### config.mk
export PLATFORM = ihp-sg13g2
export DESIGN_NAME = rotor_step_ctrl_flat
export DESIGN_NICKNAME = d
export VERILOG_FILES = /design/src/rtl/rotor_step_ctrl_pkg.sv /design/src/rtl/rotor_step_ctrl_if.sv /design/src/rtl/rotor_step_ctrl_stepper.sv /design/src/rtl/rotor_step_ctrl.sv /design/src/flat_wrapper.sv
export SDC_FILE = /design/constraint.sdc
export NUM_CORES = 1
export LEC_CHECK = 0
export ABC_AREA = 0
export BUFFER_PORTS_ARGS = -buffer_cell sg13g2_buf_4
export CAP_MARGIN = 15
export CORE_MARGIN = 20
export CORE_UTILIZATION = 55
export DETAILED_ROUTE_END_ITERATION = 16
export GPL_ROUTABILITY_DRIVEN = 0
export PLACE_DENSITY = 0.84
export SYNTH_ARGS = -nofsm -noshare
export SYNTH_HDL_FRONTEND = slang
export SYNTH_SLANG_ARGS = --single-unit
export TNS_END_PERCENT = 10
### constraint.sdc
create_clock -name clk -period 3.1 [get_ports clk]
set_input_delay 0.62 -clock clk [delete_from_list [all_inputs] [get_ports clk]]
set_output_delay 0.62 -clock clk [all_outputs]
set_load 0.03 [all_outputs]
### src/rtl/rotor_step_ctrl_pkg.sv
// Shared definitions for the rotor stepping controller: alphabet, notches,
// letter code type and FSM state encoding.
package rotor_step_ctrl_pkg;

  localparam int ALPHA_DEF  = 26;
  localparam int NOTCH1_DEF = 16;
  localparam int NOTCH2_DEF = 4;
  localparam int CODE_W     = 5;

  typedef logic [CODE_W-1:0] code_t;

  typedef enum logic [1:0] {
    ST_IDLE   = 2'd0,
    ST_STEP   = 2'd1,
    ST_ENCODE = 2'd2,
    ST_HOLD   = 2'd3
  } state_t;

  function automatic code_t inc_pos(input code_t x, input int alpha);
    return (x == code_t'(alpha - 1)) ? '0 : x + code_t'(1);
  endfunction

  // Out-of-alphabet start positions are forced to 0 rather than wrapped.
  function automatic code_t clamp_pos(input code_t x, input int alpha);
    return (x >= code_t'(alpha)) ? '0 : x;
  endfunction

endpackage

### src/rtl/rotor_step_ctrl_if.sv
// Bus bundle between the rotor stepping controller and its environment
// (config, key input, datapath drive/return, cipher output, debug state).
interface rotor_step_ctrl_if;
  import rotor_step_ctrl_pkg::*;

  // Handshakes: a transfer happens on a rising edge where valid and ready are
  // both high; valid never waits on ready, and data is held while valid is up.
  logic   cfg_load;
  code_t  cfg_r1;
  code_t  cfg_r2;
  code_t  cfg_r3;
  logic   key_valid;
  code_t  key_in;
  logic   key_ready;
  code_t  enc_in;
  code_t  enc_r1;
  code_t  enc_r2;
  code_t  enc_r3;
  code_t  enc_out;
  logic   cipher_valid;
  code_t  cipher_out;
  logic   cipher_ready;
  logic   key_err;
  state_t dbg_state;

  modport master (
    input  cfg_load, cfg_r1, cfg_r2, cfg_r3, key_valid, key_in, enc_out, cipher_ready,
    output key_ready, enc_in, enc_r1, enc_r2, enc_r3, cipher_valid, cipher_out, key_err,
           dbg_state
  );

  modport slave (
    output cfg_load, cfg_r1, cfg_r2, cfg_r3, key_valid, key_in, enc_out, cipher_ready,
    input  key_ready, enc_in, enc_r1, enc_r2, enc_r3, cipher_valid, cipher_out, key_err,
           dbg_state
  );

endinterface

### src/rtl/rotor_step_ctrl_stepper.sv
// Combinational odometer step of the three rotors, including the middle-rotor
// double step.
module rotor_stepper
  import rotor_step_ctrl_pkg::*;
#(
  parameter int ALPHA  = ALPHA_DEF,
  parameter int NOTCH1 = NOTCH1_DEF,
  parameter int NOTCH2 = NOTCH2_DEF
) (
  input  code_t p1_i,
  input  code_t p2_i,
  input  code_t p3_i,
  output code_t n1_o,
  output code_t n2_o,
  output code_t n3_o
);

  logic r1_at_notch;
  logic r2_at_notch;

  assign r1_at_notch = (p1_i == code_t'(NOTCH1));
  assign r2_at_notch = (p2_i == code_t'(NOTCH2));

  // r2 at its notch steps itself as well as r3: the double step.
  assign n1_o = inc_pos(p1_i, ALPHA);
  assign n2_o = (r1_at_notch || r2_at_notch) ? inc_pos(p2_i, ALPHA) : p2_i;
  assign n3_o = r2_at_notch ? inc_pos(p3_i, ALPHA) : p3_i;

endmodule

### src/rtl/rotor_step_ctrl.sv
// Sequencer for the rotor/reflector datapath: accepts a letter, steps the
// rotors, captures the datapath result and offers it on a valid/ready output.
module rotor_step_ctrl
  import rotor_step_ctrl_pkg::*;
#(
  parameter int ALPHA  = ALPHA_DEF,
  parameter int NOTCH1 = NOTCH1_DEF,
  parameter int NOTCH2 = NOTCH2_DEF
) (
  input  logic              clk,
  input  logic              rst,
  rotor_step_ctrl_if.master bus
);

  state_t state_q, state_d;
  code_t  r1_q, r1_d, r2_q, r2_d, r3_q, r3_d;
  code_t  enc_in_q, enc_in_d;
  code_t  cipher_out_q, cipher_out_d;
  logic   cipher_valid_q, cipher_valid_d;
  logic   key_err_q, key_err_d;
  logic   key_ready_c;
  code_t  n1, n2, n3;

  rotor_stepper #(
    .ALPHA (ALPHA),
    .NOTCH1(NOTCH1),
    .NOTCH2(NOTCH2)
  ) u_stepper (
    .p1_i(r1_q),
    .p2_i(r2_q),
    .p3_i(r3_q),
    .n1_o(n1),
    .n2_o(n2),
    .n3_o(n3)
  );

  assign key_ready_c = (state_q == ST_IDLE) && !bus.cfg_load && !rst;

  always_comb begin
    state_d        = state_q;
    r1_d           = r1_q;
    r2_d           = r2_q;
    r3_d           = r3_q;
    enc_in_d       = enc_in_q;
    cipher_out_d   = cipher_out_q;
    cipher_valid_d = cipher_valid_q;
    key_err_d      = 1'b0;
    // A config load wins over everything and drops any letter in flight.
    if (bus.cfg_load) begin
      r1_d           = clamp_pos(bus.cfg_r1, ALPHA);
      r2_d           = clamp_pos(bus.cfg_r2, ALPHA);
      r3_d           = clamp_pos(bus.cfg_r3, ALPHA);
      cipher_valid_d = 1'b0;
      state_d        = ST_IDLE;
    end else begin
      case (state_q)
        ST_IDLE: begin
          if (bus.key_valid && key_ready_c) begin
            if (bus.key_in >= code_t'(ALPHA)) begin
              key_err_d = 1'b1;
            end else begin
              enc_in_d = bus.key_in;
              state_d  = ST_STEP;
            end
          end
        end
        ST_STEP: begin
          r1_d    = n1;
          r2_d    = n2;
          r3_d    = n3;
          state_d = ST_ENCODE;
        end
        ST_ENCODE: begin
          cipher_out_d   = bus.enc_out;
          cipher_valid_d = 1'b1;
          state_d        = ST_HOLD;
        end
        ST_HOLD: begin
          if (bus.cipher_ready) begin
            cipher_valid_d = 1'b0;
            state_d        = ST_IDLE;
          end
        end
        default: state_d = ST_IDLE;
      endcase
    end
  end

  always_ff @(posedge clk or posedge rst) begin
    if (rst) begin
      state_q        <= ST_IDLE;
      r1_q           <= '0;
      r2_q           <= '0;
      r3_q           <= '0;
      enc_in_q       <= '0;
      cipher_out_q   <= '0;
      cipher_valid_q <= 1'b0;
      key_err_q      <= 1'b0;
    end else begin
      state_q        <= state_d;
      r1_q           <= r1_d;
      r2_q           <= r2_d;
      r3_q           <= r3_d;
      enc_in_q       <= enc_in_d;
      cipher_out_q   <= cipher_out_d;
      cipher_valid_q <= cipher_valid_d;
      key_err_q      <= key_err_d;
    end
  end

  assign bus.key_ready    = key_ready_c;
  assign bus.enc_in       = enc_in_q;
  assign bus.enc_r1       = r1_q;
  assign bus.enc_r2       = r2_q;
  assign bus.enc_r3       = r3_q;
  assign bus.cipher_valid = cipher_valid_q;
  assign bus.cipher_out   = cipher_out_q;
  assign bus.key_err      = key_err_q;
  assign bus.dbg_state    = state_q;

endmodule

### src/flat_wrapper.sv
// flat-port wrapper written by rule: the top's interface ports become plain ports
module rotor_step_ctrl_flat import rotor_step_ctrl_pkg::*;
#(
  parameter int ALPHA  = ALPHA_DEF,
  parameter int NOTCH1 = NOTCH1_DEF,
  parameter int NOTCH2 = NOTCH2_DEF
)
  (clk, rst, bus_cfg_load, bus_cfg_r1, bus_cfg_r2, bus_cfg_r3, bus_key_valid, bus_key_in, bus_enc_out, bus_cipher_ready, bus_key_ready, bus_enc_in, bus_enc_r1, bus_enc_r2, bus_enc_r3, bus_cipher_valid, bus_cipher_out, bus_key_err, bus_dbg_state);
  rotor_step_ctrl_if bus_i ();
  input  logic clk;
  input  logic rst;
  input wire logic [$bits(bus_i.cfg_load)-1:0] bus_cfg_load;
  input wire logic [$bits(bus_i.cfg_r1)-1:0] bus_cfg_r1;
  input wire logic [$bits(bus_i.cfg_r2)-1:0] bus_cfg_r2;
  input wire logic [$bits(bus_i.cfg_r3)-1:0] bus_cfg_r3;
  input wire logic [$bits(bus_i.key_valid)-1:0] bus_key_valid;
  input wire logic [$bits(bus_i.key_in)-1:0] bus_key_in;
  input wire logic [$bits(bus_i.enc_out)-1:0] bus_enc_out;
  input wire logic [$bits(bus_i.cipher_ready)-1:0] bus_cipher_ready;
  output wire logic [$bits(bus_i.key_ready)-1:0] bus_key_ready;
  output wire logic [$bits(bus_i.enc_in)-1:0] bus_enc_in;
  output wire logic [$bits(bus_i.enc_r1)-1:0] bus_enc_r1;
  output wire logic [$bits(bus_i.enc_r2)-1:0] bus_enc_r2;
  output wire logic [$bits(bus_i.enc_r3)-1:0] bus_enc_r3;
  output wire logic [$bits(bus_i.cipher_valid)-1:0] bus_cipher_valid;
  output wire logic [$bits(bus_i.cipher_out)-1:0] bus_cipher_out;
  output wire logic [$bits(bus_i.key_err)-1:0] bus_key_err;
  output wire logic [$bits(bus_i.dbg_state)-1:0] bus_dbg_state;
  assign bus_i.cfg_load = bus_cfg_load;
  assign bus_i.cfg_r1 = bus_cfg_r1;
  assign bus_i.cfg_r2 = bus_cfg_r2;
  assign bus_i.cfg_r3 = bus_cfg_r3;
  assign bus_i.key_valid = bus_key_valid;
  assign bus_i.key_in = bus_key_in;
  assign bus_i.enc_out = bus_enc_out;
  assign bus_i.cipher_ready = bus_cipher_ready;
  assign bus_key_ready = bus_i.key_ready;
  assign bus_enc_in = bus_i.enc_in;
  assign bus_enc_r1 = bus_i.enc_r1;
  assign bus_enc_r2 = bus_i.enc_r2;
  assign bus_enc_r3 = bus_i.enc_r3;
  assign bus_cipher_valid = bus_i.cipher_valid;
  assign bus_cipher_out = bus_i.cipher_out;
  assign bus_key_err = bus_i.key_err;
  assign bus_dbg_state = bus_i.dbg_state;
  rotor_step_ctrl #(.ALPHA(ALPHA), .NOTCH1(NOTCH1), .NOTCH2(NOTCH2)) u_core (.clk(clk), .rst(rst), .bus(bus_i));
endmodule
Word level (Yosys, flattened, before mapping). Index checks and enable logic that the tools add are counted.

Add/subtract/negate cells: 3. $lt $le $gt $ge: 4. Equality and inequality tests: 11. Mux-type cells: 26. Bitwise logic cells: 2. Reductions and logical operators: 17.

Operators by type and width (number): 5-bit two-way mux (14); 5-bit == test, second input constant (4); 5-bit greater-or-equal comparator, second input constant (4); 5-bit by 1-bit adder with 5-bit output, second input constant (3); 3-bit inequality test, second input constant (3); 2-bit two-way mux (4); 2-bit case mux with 4 select lines (1); 2-bit AND reduction (4); 1-bit two-way mux (6); 2-bit nonzero test (3); 5-bit by 3-bit == test with 1-bit output, second input constant (1); 2-bit == test, second input constant (2); 4-bit AND reduction (1); 1-bit logical AND (3); 3-bit AND reduction (1); 3-bit nonzero test (1); 2-bit by 1-bit == test with 1-bit output, second input constant (1); 1-bit logical NOT (2); 2-bit logical NOT (1); 1-bit inverter (2); 1-bit case mux with 2 select lines (1); 1-bit logical OR (1).

Register bits: 29. Input port bits: 30. Output and inout port bits: 30. Logic and storage cells: 71.

Longest topological paths before layout. Gate-level depths: netlist (run 1).

Word-level depth: 7. Mapped depth: 6. Mapped depth without buffers: 5.

Hierarchy. Synthesis (run 1) repeated with hierarchy kept, for this count alone.

Cell total of the unflattened synthesis: 216. Area, all modules: 3294.6 um2.

Modules (own cells, without submodules): rotor_step_ctrl (times used 1, cells an instance 143, area each 2503.6 um2, seq. area each 1420.7 um2); rotor_stepper (times used 1, cells an instance 73, area each 791.0 um2, seq. area each 0.0 um2).

Worst setup path before layout (run 1). No wires, ideal clock.

Kind: input to register. From: input port bus_cfg_load. To: register u_core.enc_in_q[0], in the netlist u_core.bus.enc_in[0]. Library setup time: 122 ps. Arrival: 1671 ps. Data required time: 2978 ps. Setup slack: 1307 ps. Cell stages on the path: 4. Path buffers: 0. Path through: nor4_1 nand2_1 nor2b_2 mux2_1.

Longest elaborated chain between the ends: 5. Elaborated cells on any way between the ends: 6. Classes of those cells: bitwise (1); reduce/logical (5).

RTL lines: start, declared (RTL line flat_wrapper.sv:12) `input wire logic [$bits(bus_i.cfg_load)-1:0] bus_cfg_load;`; 1-bit logical NOT (RTL line rotor_step_ctrl.sv:37) `assign key_ready_c = (state_q == ST_IDLE) && !bus.cfg_load && !rst;`; 1-bit logical AND (2 in a row) (RTL line rotor_step_ctrl.sv:37); 1-bit logical AND (RTL line rotor_step_ctrl.sv:58) `if (bus.key_valid && key_ready_c) begin`; 4-bit AND reduction (no line) *; end signal, assigned (RTL line rotor_step_ctrl.sv:104) `enc_in_q <= enc_in_d;`; end, declared (RTL line rotor_step_ctrl.sv:17) `code_t enc_in_q, enc_in_d;`.

Every way passes the cells marked *; elsewhere a longest branch is shown, timed or not. A chain may end at the register's enable or synchronous reset.

Worst setup path after layout (run 1).
From: input port bus_cfg_load. To: output port bus_key_ready.

Longest elaborated chain between the ends: 3.

RTL lines: 1-bit logical NOT (RTL line rotor_step_ctrl.sv:37); 1-bit logical AND (2 in a row) (RTL line rotor_step_ctrl.sv:37); end, declared (RTL line flat_wrapper.sv:20) `output wire logic [$bits(bus_i.key_ready)-1:0] bus_key_ready;`.

No other way between the ends.

==> results.ini, run 1 <==
[status]
run_status = finished clean

[setup_path]
crit_type = input pin to output port
worstPathMaxFanout = 2
r2r_slack_ps = 1870
endpoint_kind = output port
cp.required_ps = 2480
start_kind = input pin
crit_arrival_ps = 1060

[layout]
area_growth_pct = 35.7
layout.nets = 288
design_area_um2 = 3950
drive_gt1_share_pct = 28.6
fill_cells = 192
n_antenna_cell = 0
regArea_um2 = 1420
multi_input_area_um2 = 1410
final_cell_count_no_fill = 259

[sta]
timing.setup.tns_ps = 0
fmax_mhz = 596
worst_pin_slew_ps = 300
post-route-worst-setup-slack_ps = 1420
slew_headroom_pct = 88.0
min_period_ps = 1680
setup_violations = 0
fin_worst_skew_ps = 2.59
drv_fanout = 0
finalHoldViolations = 0
slew_viol_final = 0
rsz0062_at_grt = false
fin_crit_sh_pct = 54.1

[floorplanning]
num_rows = 18
dieArea_um2 = 12700
die_h_um = 113
tap_cells = 0
core-area_um2 = 4930
io_pins = 60
start_util_pct = 59.0
die_w_um = 113

[clock_network]
ctsHoldBuffers = 0
cts.sinks = 29
clk_path_buf_depth = 2
clock_latency_ps = 220
cts_setup_buffers = 0
clk_pin_slew_ps = 30
cts-root-buf = buf_4
cts-buffers-inserted = 9
cts_tree = built
htree_levels = 3
cts_resized = 0

[drt]
drt_pass1_iterations = 4
ant_nets = 0
drc = 0
drt_iter0_markers = 52
avgViaCountPerCell = 6.17
vias = 1597
routedWlPerCell_um = 25.2
routed_wl_mm = 6.54

[placement]
numPortBuffers = 59
dp.cells = 247
pre_cts_slack_ps = 1430
dp.final_hpwl_mm = 5.34
placed_cell_area_um2 = 3800

[synthesis]
yosys.area.top_type = dfrbpq_1
synth-xor-area-share_pct = 2.00
synth.mux.area_fraction_pct = 5.61
avgSynthCellArea_um2 = 15.9
synth_comb_area_leader = simple AND/OR/NAND/NOR gates
synth_cell_types = 28
ys_seq_area_share_pct = 48.8
yosysTopAreaCellShare_pct = 48.8
syn-num-nets = 213
synth_area_um2 = 2910
ys_ff_latch = 29
yosysWarningCount = 1
synth_compound_area_share_pct = 14.5
syn_inst = 183
synthSimpleGateAreaFrac_pct = 26.4
synth_area_leaders = dfrbpq_1 49%, o21ai_1 8.1%, mux2_1 5.6%, nand3_1 5.0%, nor2_1 4.5%

[hold_path]
min_path_type = register to register

[power]
ir_drop_v = 0.00301
pwr_density_cell_nw_per_um2 = 274
p_leak_uw = 0.0940
p_total_uw = 1080

[global_route]
grt_antenna_before_repair = 0
grt_max_degree = 9
first_global_vias = 1588
grt.total_usage_pct = 7.54
overflow = 0
grt_pass1_wl_mm = 10.5

[run]
maxCapViolations = 0

worst paths after layout:
path                            cells after the start                          endpoint                           startpoint
worst max-delay path                                3                     bus_key_ready                         bus_cfg_load
worst min-delay path                                1  u_core.bus.enc_in[1]$_DFFE_PP0P_     u_core.bus.enc_in[1]$_DFFE_PP0P_
worst max register to register                      5  u_core.bus.enc_r3[2]$_DFFE_PP0P_  u_core.bus.dbg_state[1]$_DFFE_PP0P_
worst min register to register                      1  u_core.bus.enc_in[1]$_DFFE_PP0P_     u_core.bus.enc_in[1]$_DFFE_PP0P_
max in group asynchronous                           4  u_core.bus.enc_r1[3]$_DFFE_PP0P_                                  rst
min in group asynchronous                           2  u_core.bus.enc_in[2]$_DFFE_PP0P_                                  rst
power by group:
part	switching [uW]	internal [uW]	total (uW)
registers	36.5	588	624
clock network	91.0	109	200
logic	132	124	256
through the flow:
step                util [%]  hold WS [ps]
floorplan                  -           374
global placement        77.0           300
detailed placement      77.0           314
CTS                     80.0           324
global route            80.0           333
finish                  80.0           324
cell families after synthesis:
family	after synthesis
AOI/OAI and AO/OA	45
xor gates and xnor gates	4
buffers and inverters	12
DFF	29
muxes	9
and+or+nand+nor	84
area by class of cell:
type | count | share of cell area (%)
clock inverters | 3 | 0.414
repair buffers | 69 | 23.5
clock buffers | 9 | 3.31
inverters | 7 | 0.966
multi-input cells | 142 | 35.8
flip-flops and latches | 29 | 36.0
Yosys cell counts, drive strengths merged:
master	number
a21o	1
nor4	5
or4	1
a22oi	6
nor2	18
nand4	3
a21oi	12
mux2	9
and3	1
nand3b	2
nor2b	5
o21ai	26
xor2	2
nand3	16
nand2	15
inv	7
dfrbpq	29
or2	5
nor3	1
xnor2	2
and2	2
buf	5
nand2b	10
layer usage:
layer / wire, um / global-route usage (%) / share of wire [%] / vias up
Metal5: 0 / 0 / 0 / -
Metal4: 108 / 0 / 1.7 / 0
Metal3: 2740 / 10.6 / 42 / 38
Metal1: - / - / - / 823
Metal2: 3690 / 20.9 / 56 / 736
registers in the layout, indices dropped and copies added (netlist names):
register,flops
u_core.bus.enc_in,5
u_core.bus.dbg_state,2
u_core.bus.enc_r3,5
u_core.bus.cipher_valid,1
u_core.bus.enc_r1,5
u_core.bus.cipher_out,5
u_core.bus.enc_r2,5
u_core.bus.key_err,1
worst max-delay path, stage by stage:
cell	delay [ps]
buf_4	60
nor4_1	200
buf_4	180
placed cells by master, fill, tap and decap left out, drive strengths merged:
master,n
a21o,1
a21oi,12
a22oi,6
and2,2
and3,1
buf,78
dfrbpq,29
inv,10
mux2,9
nand2,15
nand2b,10
nand3,16
nand3b,2
nand4,3
nor2,18
nor2b,5
nor3,1
nor4,5
o21ai,26
or2,5
or4,1
xnor2,2
xor2,2
No activity file was read; power rests on OpenSTA's default activity.
==> run 2, diff against run 1 <==
--- a/config.mk
+++ b/config.mk
@@ -5,14 +5,14 @@
 export SDC_FILE = /design/constraint.sdc
 export NUM_CORES = 1
 export LEC_CHECK = 0
-export ABC_AREA = 0
+export ABC_AREA = 1
 export BUFFER_PORTS_ARGS = -buffer_cell sg13g2_buf_4
 export CAP_MARGIN = 15
 export CORE_MARGIN = 20
-export CORE_UTILIZATION = 55
+export CORE_UTILIZATION = 47
 export DETAILED_ROUTE_END_ITERATION = 16
 export GPL_ROUTABILITY_DRIVEN = 0
-export PLACE_DENSITY = 0.84
+export PLACE_DENSITY = 0.76
 export SYNTH_ARGS = -nofsm -noshare
 export SYNTH_HDL_FRONTEND = slang
 export SYNTH_SLANG_ARGS = --single-unit
==> constraint.sdc (replaced) <==
create_clock -name clk -period 1.5 [get_ports clk]
set_input_delay 0.3 -clock clk [delete_from_list [all_inputs] [get_ports clk]]
set_output_delay 0.3 -clock clk [all_outputs]
set_load 0.03 [all_outputs]
==> run 2 against run 1 <==
Final area grew 2.4%. Register-to-register slack lost 1500 ps. Die area grew 12%. Clock skew grew 1.7 ps. Non-clock buffer count grew 2. Power grew to 3.0 times the previous value. Cell count grew 14%. Largest cell class unchanged. Hold slack lost 68 ps. Setup slack lost 1100 ps. Routed wire length shrank 2.5%.
==> results.ini, run 2 <==
[status]
run_status = finished clean

[setup_path]
crit_path_frequent_cell = nand2_1
endpoint_kind = register
critPathMaxStageDelay_ps = 340
start_kind = register
crit_slowest_cell = nand4_1
critical-path-top-delay-family = simple AND/OR/NAND/NOR gates
path_buf_inv = 1
cp.required_ps = 1600
crit_chain = inv_4 > o21ai_1 > nand4_1 > nand2_2 > nand2_1 > nand2_1
crit_arrival_ps = 1280
crit_type = register to register
worstPathMaxFanout = 6

[floorplanning]
io_pins = 60
die_h_um = 120
core-area_um2 = 5990
num_rows = 20
start_util_pct = 49.6
dieArea_um2 = 14300
tap_cells = 0
die_w_um = 120

[drt]
drt_iter0_markers = 66
vias = 1570
drt_pass1_iterations = 4
routedWlPerCell_um = 21.5
avgViaCountPerCell = 5.30
ant_nets = 0
drc = 0
routed_wl_mm = 6.37

[power]
ir_drop_v = 0.00801
pwr_density_cell_nw_per_um2 = 793
sequentialPowerShare_pct = 50.3
swShare_pct = 31.6
comb_power_share_pct = 37.0
clkPwrFrac_pct = 12.7
p_int_uw = 2190
p_leak_uw = 0.147
switchingPower_uw = 1010

[layout]
drive_gt1_share_pct = 25.0
layout.nets = 325
n_antenna_cell = 0
area_growth_pct = 36.0
final_cell_mix = 70 x nand2_1, 68 x buf_4, 29 x dfrbpq_1
fin_util_pct = 67.5
fill_cells = 324
final_common_cell = nand2_1

[synthesis]
yosys.area.top_type = dfrbpq_1
yosysWarningCount = 1
syn-num-nets = 245
synth_cell_types = 22
avgSynthCellArea_um2 = 13.8
synth_area_um2 = 2970
ys_ff_latch = 29
synth_area_leaders = dfrbpq_1 48%, nand2_1 17%, nor2_1 4.6%, a21oi_1 4.6%, inv_1 4.0%
yosysTopAreaCellShare_pct = 47.8
synth.most_common_cell = nand2_1
ys.flop_type = dfrbpq_1
syn_inst = 215
ys_top_cells_by_count = 70 x nand2_1, 29 x dfrbpq_1, 22 x inv_1, 19 x nor2_1, 15 x a21oi_1
ys_seq_area_share_pct = 47.8

[run]
maxCapViolations = 0

[global_route]
grt.total_usage_pct = 6.60
grt_antenna_before_repair = 0
overflow = 0
first_global_vias = 1628
grt_max_degree = 9
grt_pass1_wl_mm = 10.2

[sta]
timing.setup.tns_ps = 0
setup_violations = 0
fmax_mhz = 848
worst_pin_slew_ps = 337
drv_fanout = 0
slew_viol_final = 0
fin_worst_skew_ps = 4.30
rsz0062_at_grt = false
slew_headroom_pct = 86.6
fin_crit_sh_pct = 78.6
min_period_ps = 1180
finalHoldViolations = 0

[clock_network]
ctsHoldBuffers = 0
cts.sinks = 29
clk_path_buf_depth = 2
cts_resized = 0
cts_tree = built
cts_setup_buffers = 0
clk_pin_slew_ps = 40
cts-root-buf = buf_4
cts-buffers-inserted = 9
htree_levels = 3
clock_latency_ps = 220

[placement]
dp.final_hpwl_mm = 5.18
numPortBuffers = 59

[hold_path]
min_path_type = input pin to register

run 2: cell count changes in the layout (fill, tap and decap cells not counted), sizes merged, moves of 3 or more:
cell / previous run / this run
nand3: 16 / 10
mux2: 9 / 5
nor3: 1 / 5
inv: 10 / 27
o21ai: 26 / 12
nor4: 5 / 1
a21oi: 12 / 16
or2: 5 / 0
nand2: 15 / 72
a22oi: 6 / 3
nand2b: 10 / 4
run 2: layout make-up:
type,count,area [um2],area share [%]
timing repair buffer,71,943,23.3
clock inverter,3,16.3,0.404
multi-input combinational,160,1390,34.4
sequential,29,1420,35.2
clock buffer,9,131,3.23
inverter,24,138,3.41
run 2: power groups by stage:
stage | sequential (uW) | clock (uW) | combinational (uW)
5_1_grt | 1640 | 454 | 1300
2_1_floorplan | 1850 | 0 | 434
4_1_cts | 1620 | 422 | 1200
3_5_place_dp | 1620 | 0 | 1200
3_3_place_gp | 1620 | 0 | 1190
6_report | 1610 | 407 | 1190
run 2: final timing paths:
| path | slack, ps | start | cells past startpoint | end |
|---|---|---|---|---|
| min reg2reg | 290 | u_core.bus.enc_in[4]$_DFFE_PP0P_ | 2 | u_core.bus.enc_in[4]$_DFFE_PP0P_ |
| min | 260 | bus_key_in[0] | 3 | u_core.bus.enc_in[0]$_DFFE_PP0P_ |
| max in group asynchronous | 830 | rst | 3 | u_core.bus.enc_r3[2]$_DFFE_PP0P_ |
| max reg2reg | 320 | u_core.bus.dbg_state[0]$_DFFE_PP0P_ | 6 | u_core.bus.enc_r2[4]$_DFFE_PP0P_ |
| min in group asynchronous | 370 | rst | 2 | u_core.bus.key_err$_DFF_PP0_ |
| max | 320 | u_core.bus.dbg_state[0]$_DFFE_PP0P_ | 6 | u_core.bus.enc_r2[4]$_DFFE_PP0P_ |
run 2: per-stage QoR:
step	setup slack (ps)	power, uW	cell area, um2	hold slack, ps	instances
floorplan	402	2280	2970	363	215
global placement	295	2810	3890	281	284
detailed placement	268	2820	3890	287	284
CTS	320	3240	4040	247	296
global route	208	3400	4040	237	296
finish	320	3210	4040	256	296
run 2: tightest hold or removal path, cell delays in order:
cell and delay, ps:
buf_4 60, inv_1 30, o21ai_1 50
run 2: cells by family (layout without fill, tap and decap cells):
| family | Yosys count | after routing | synth area share, % |
|---|---|---|---|
| AOI/OAI and AO/OA | 31 | 31 | 9.83 |
| xor gates and xnor gates | 3 | 3 | 1.47 |
| buffers and inverters | 26 | 107 | 5.37 |
| DFF | 29 | 29 | 47.8 |
| muxes | 5 | 5 | 3.05 |
| and+or+nand+nor | 121 | 121 | 32.5 |
run 2: per-layer routing:
metal   track usage (%)  up-vias  wire length, um
Metal1                -      876                -
Metal2             17.5      673             3690
Metal3             9.92       21             2600
Metal4                0        0               83
Metal5                0        -                0
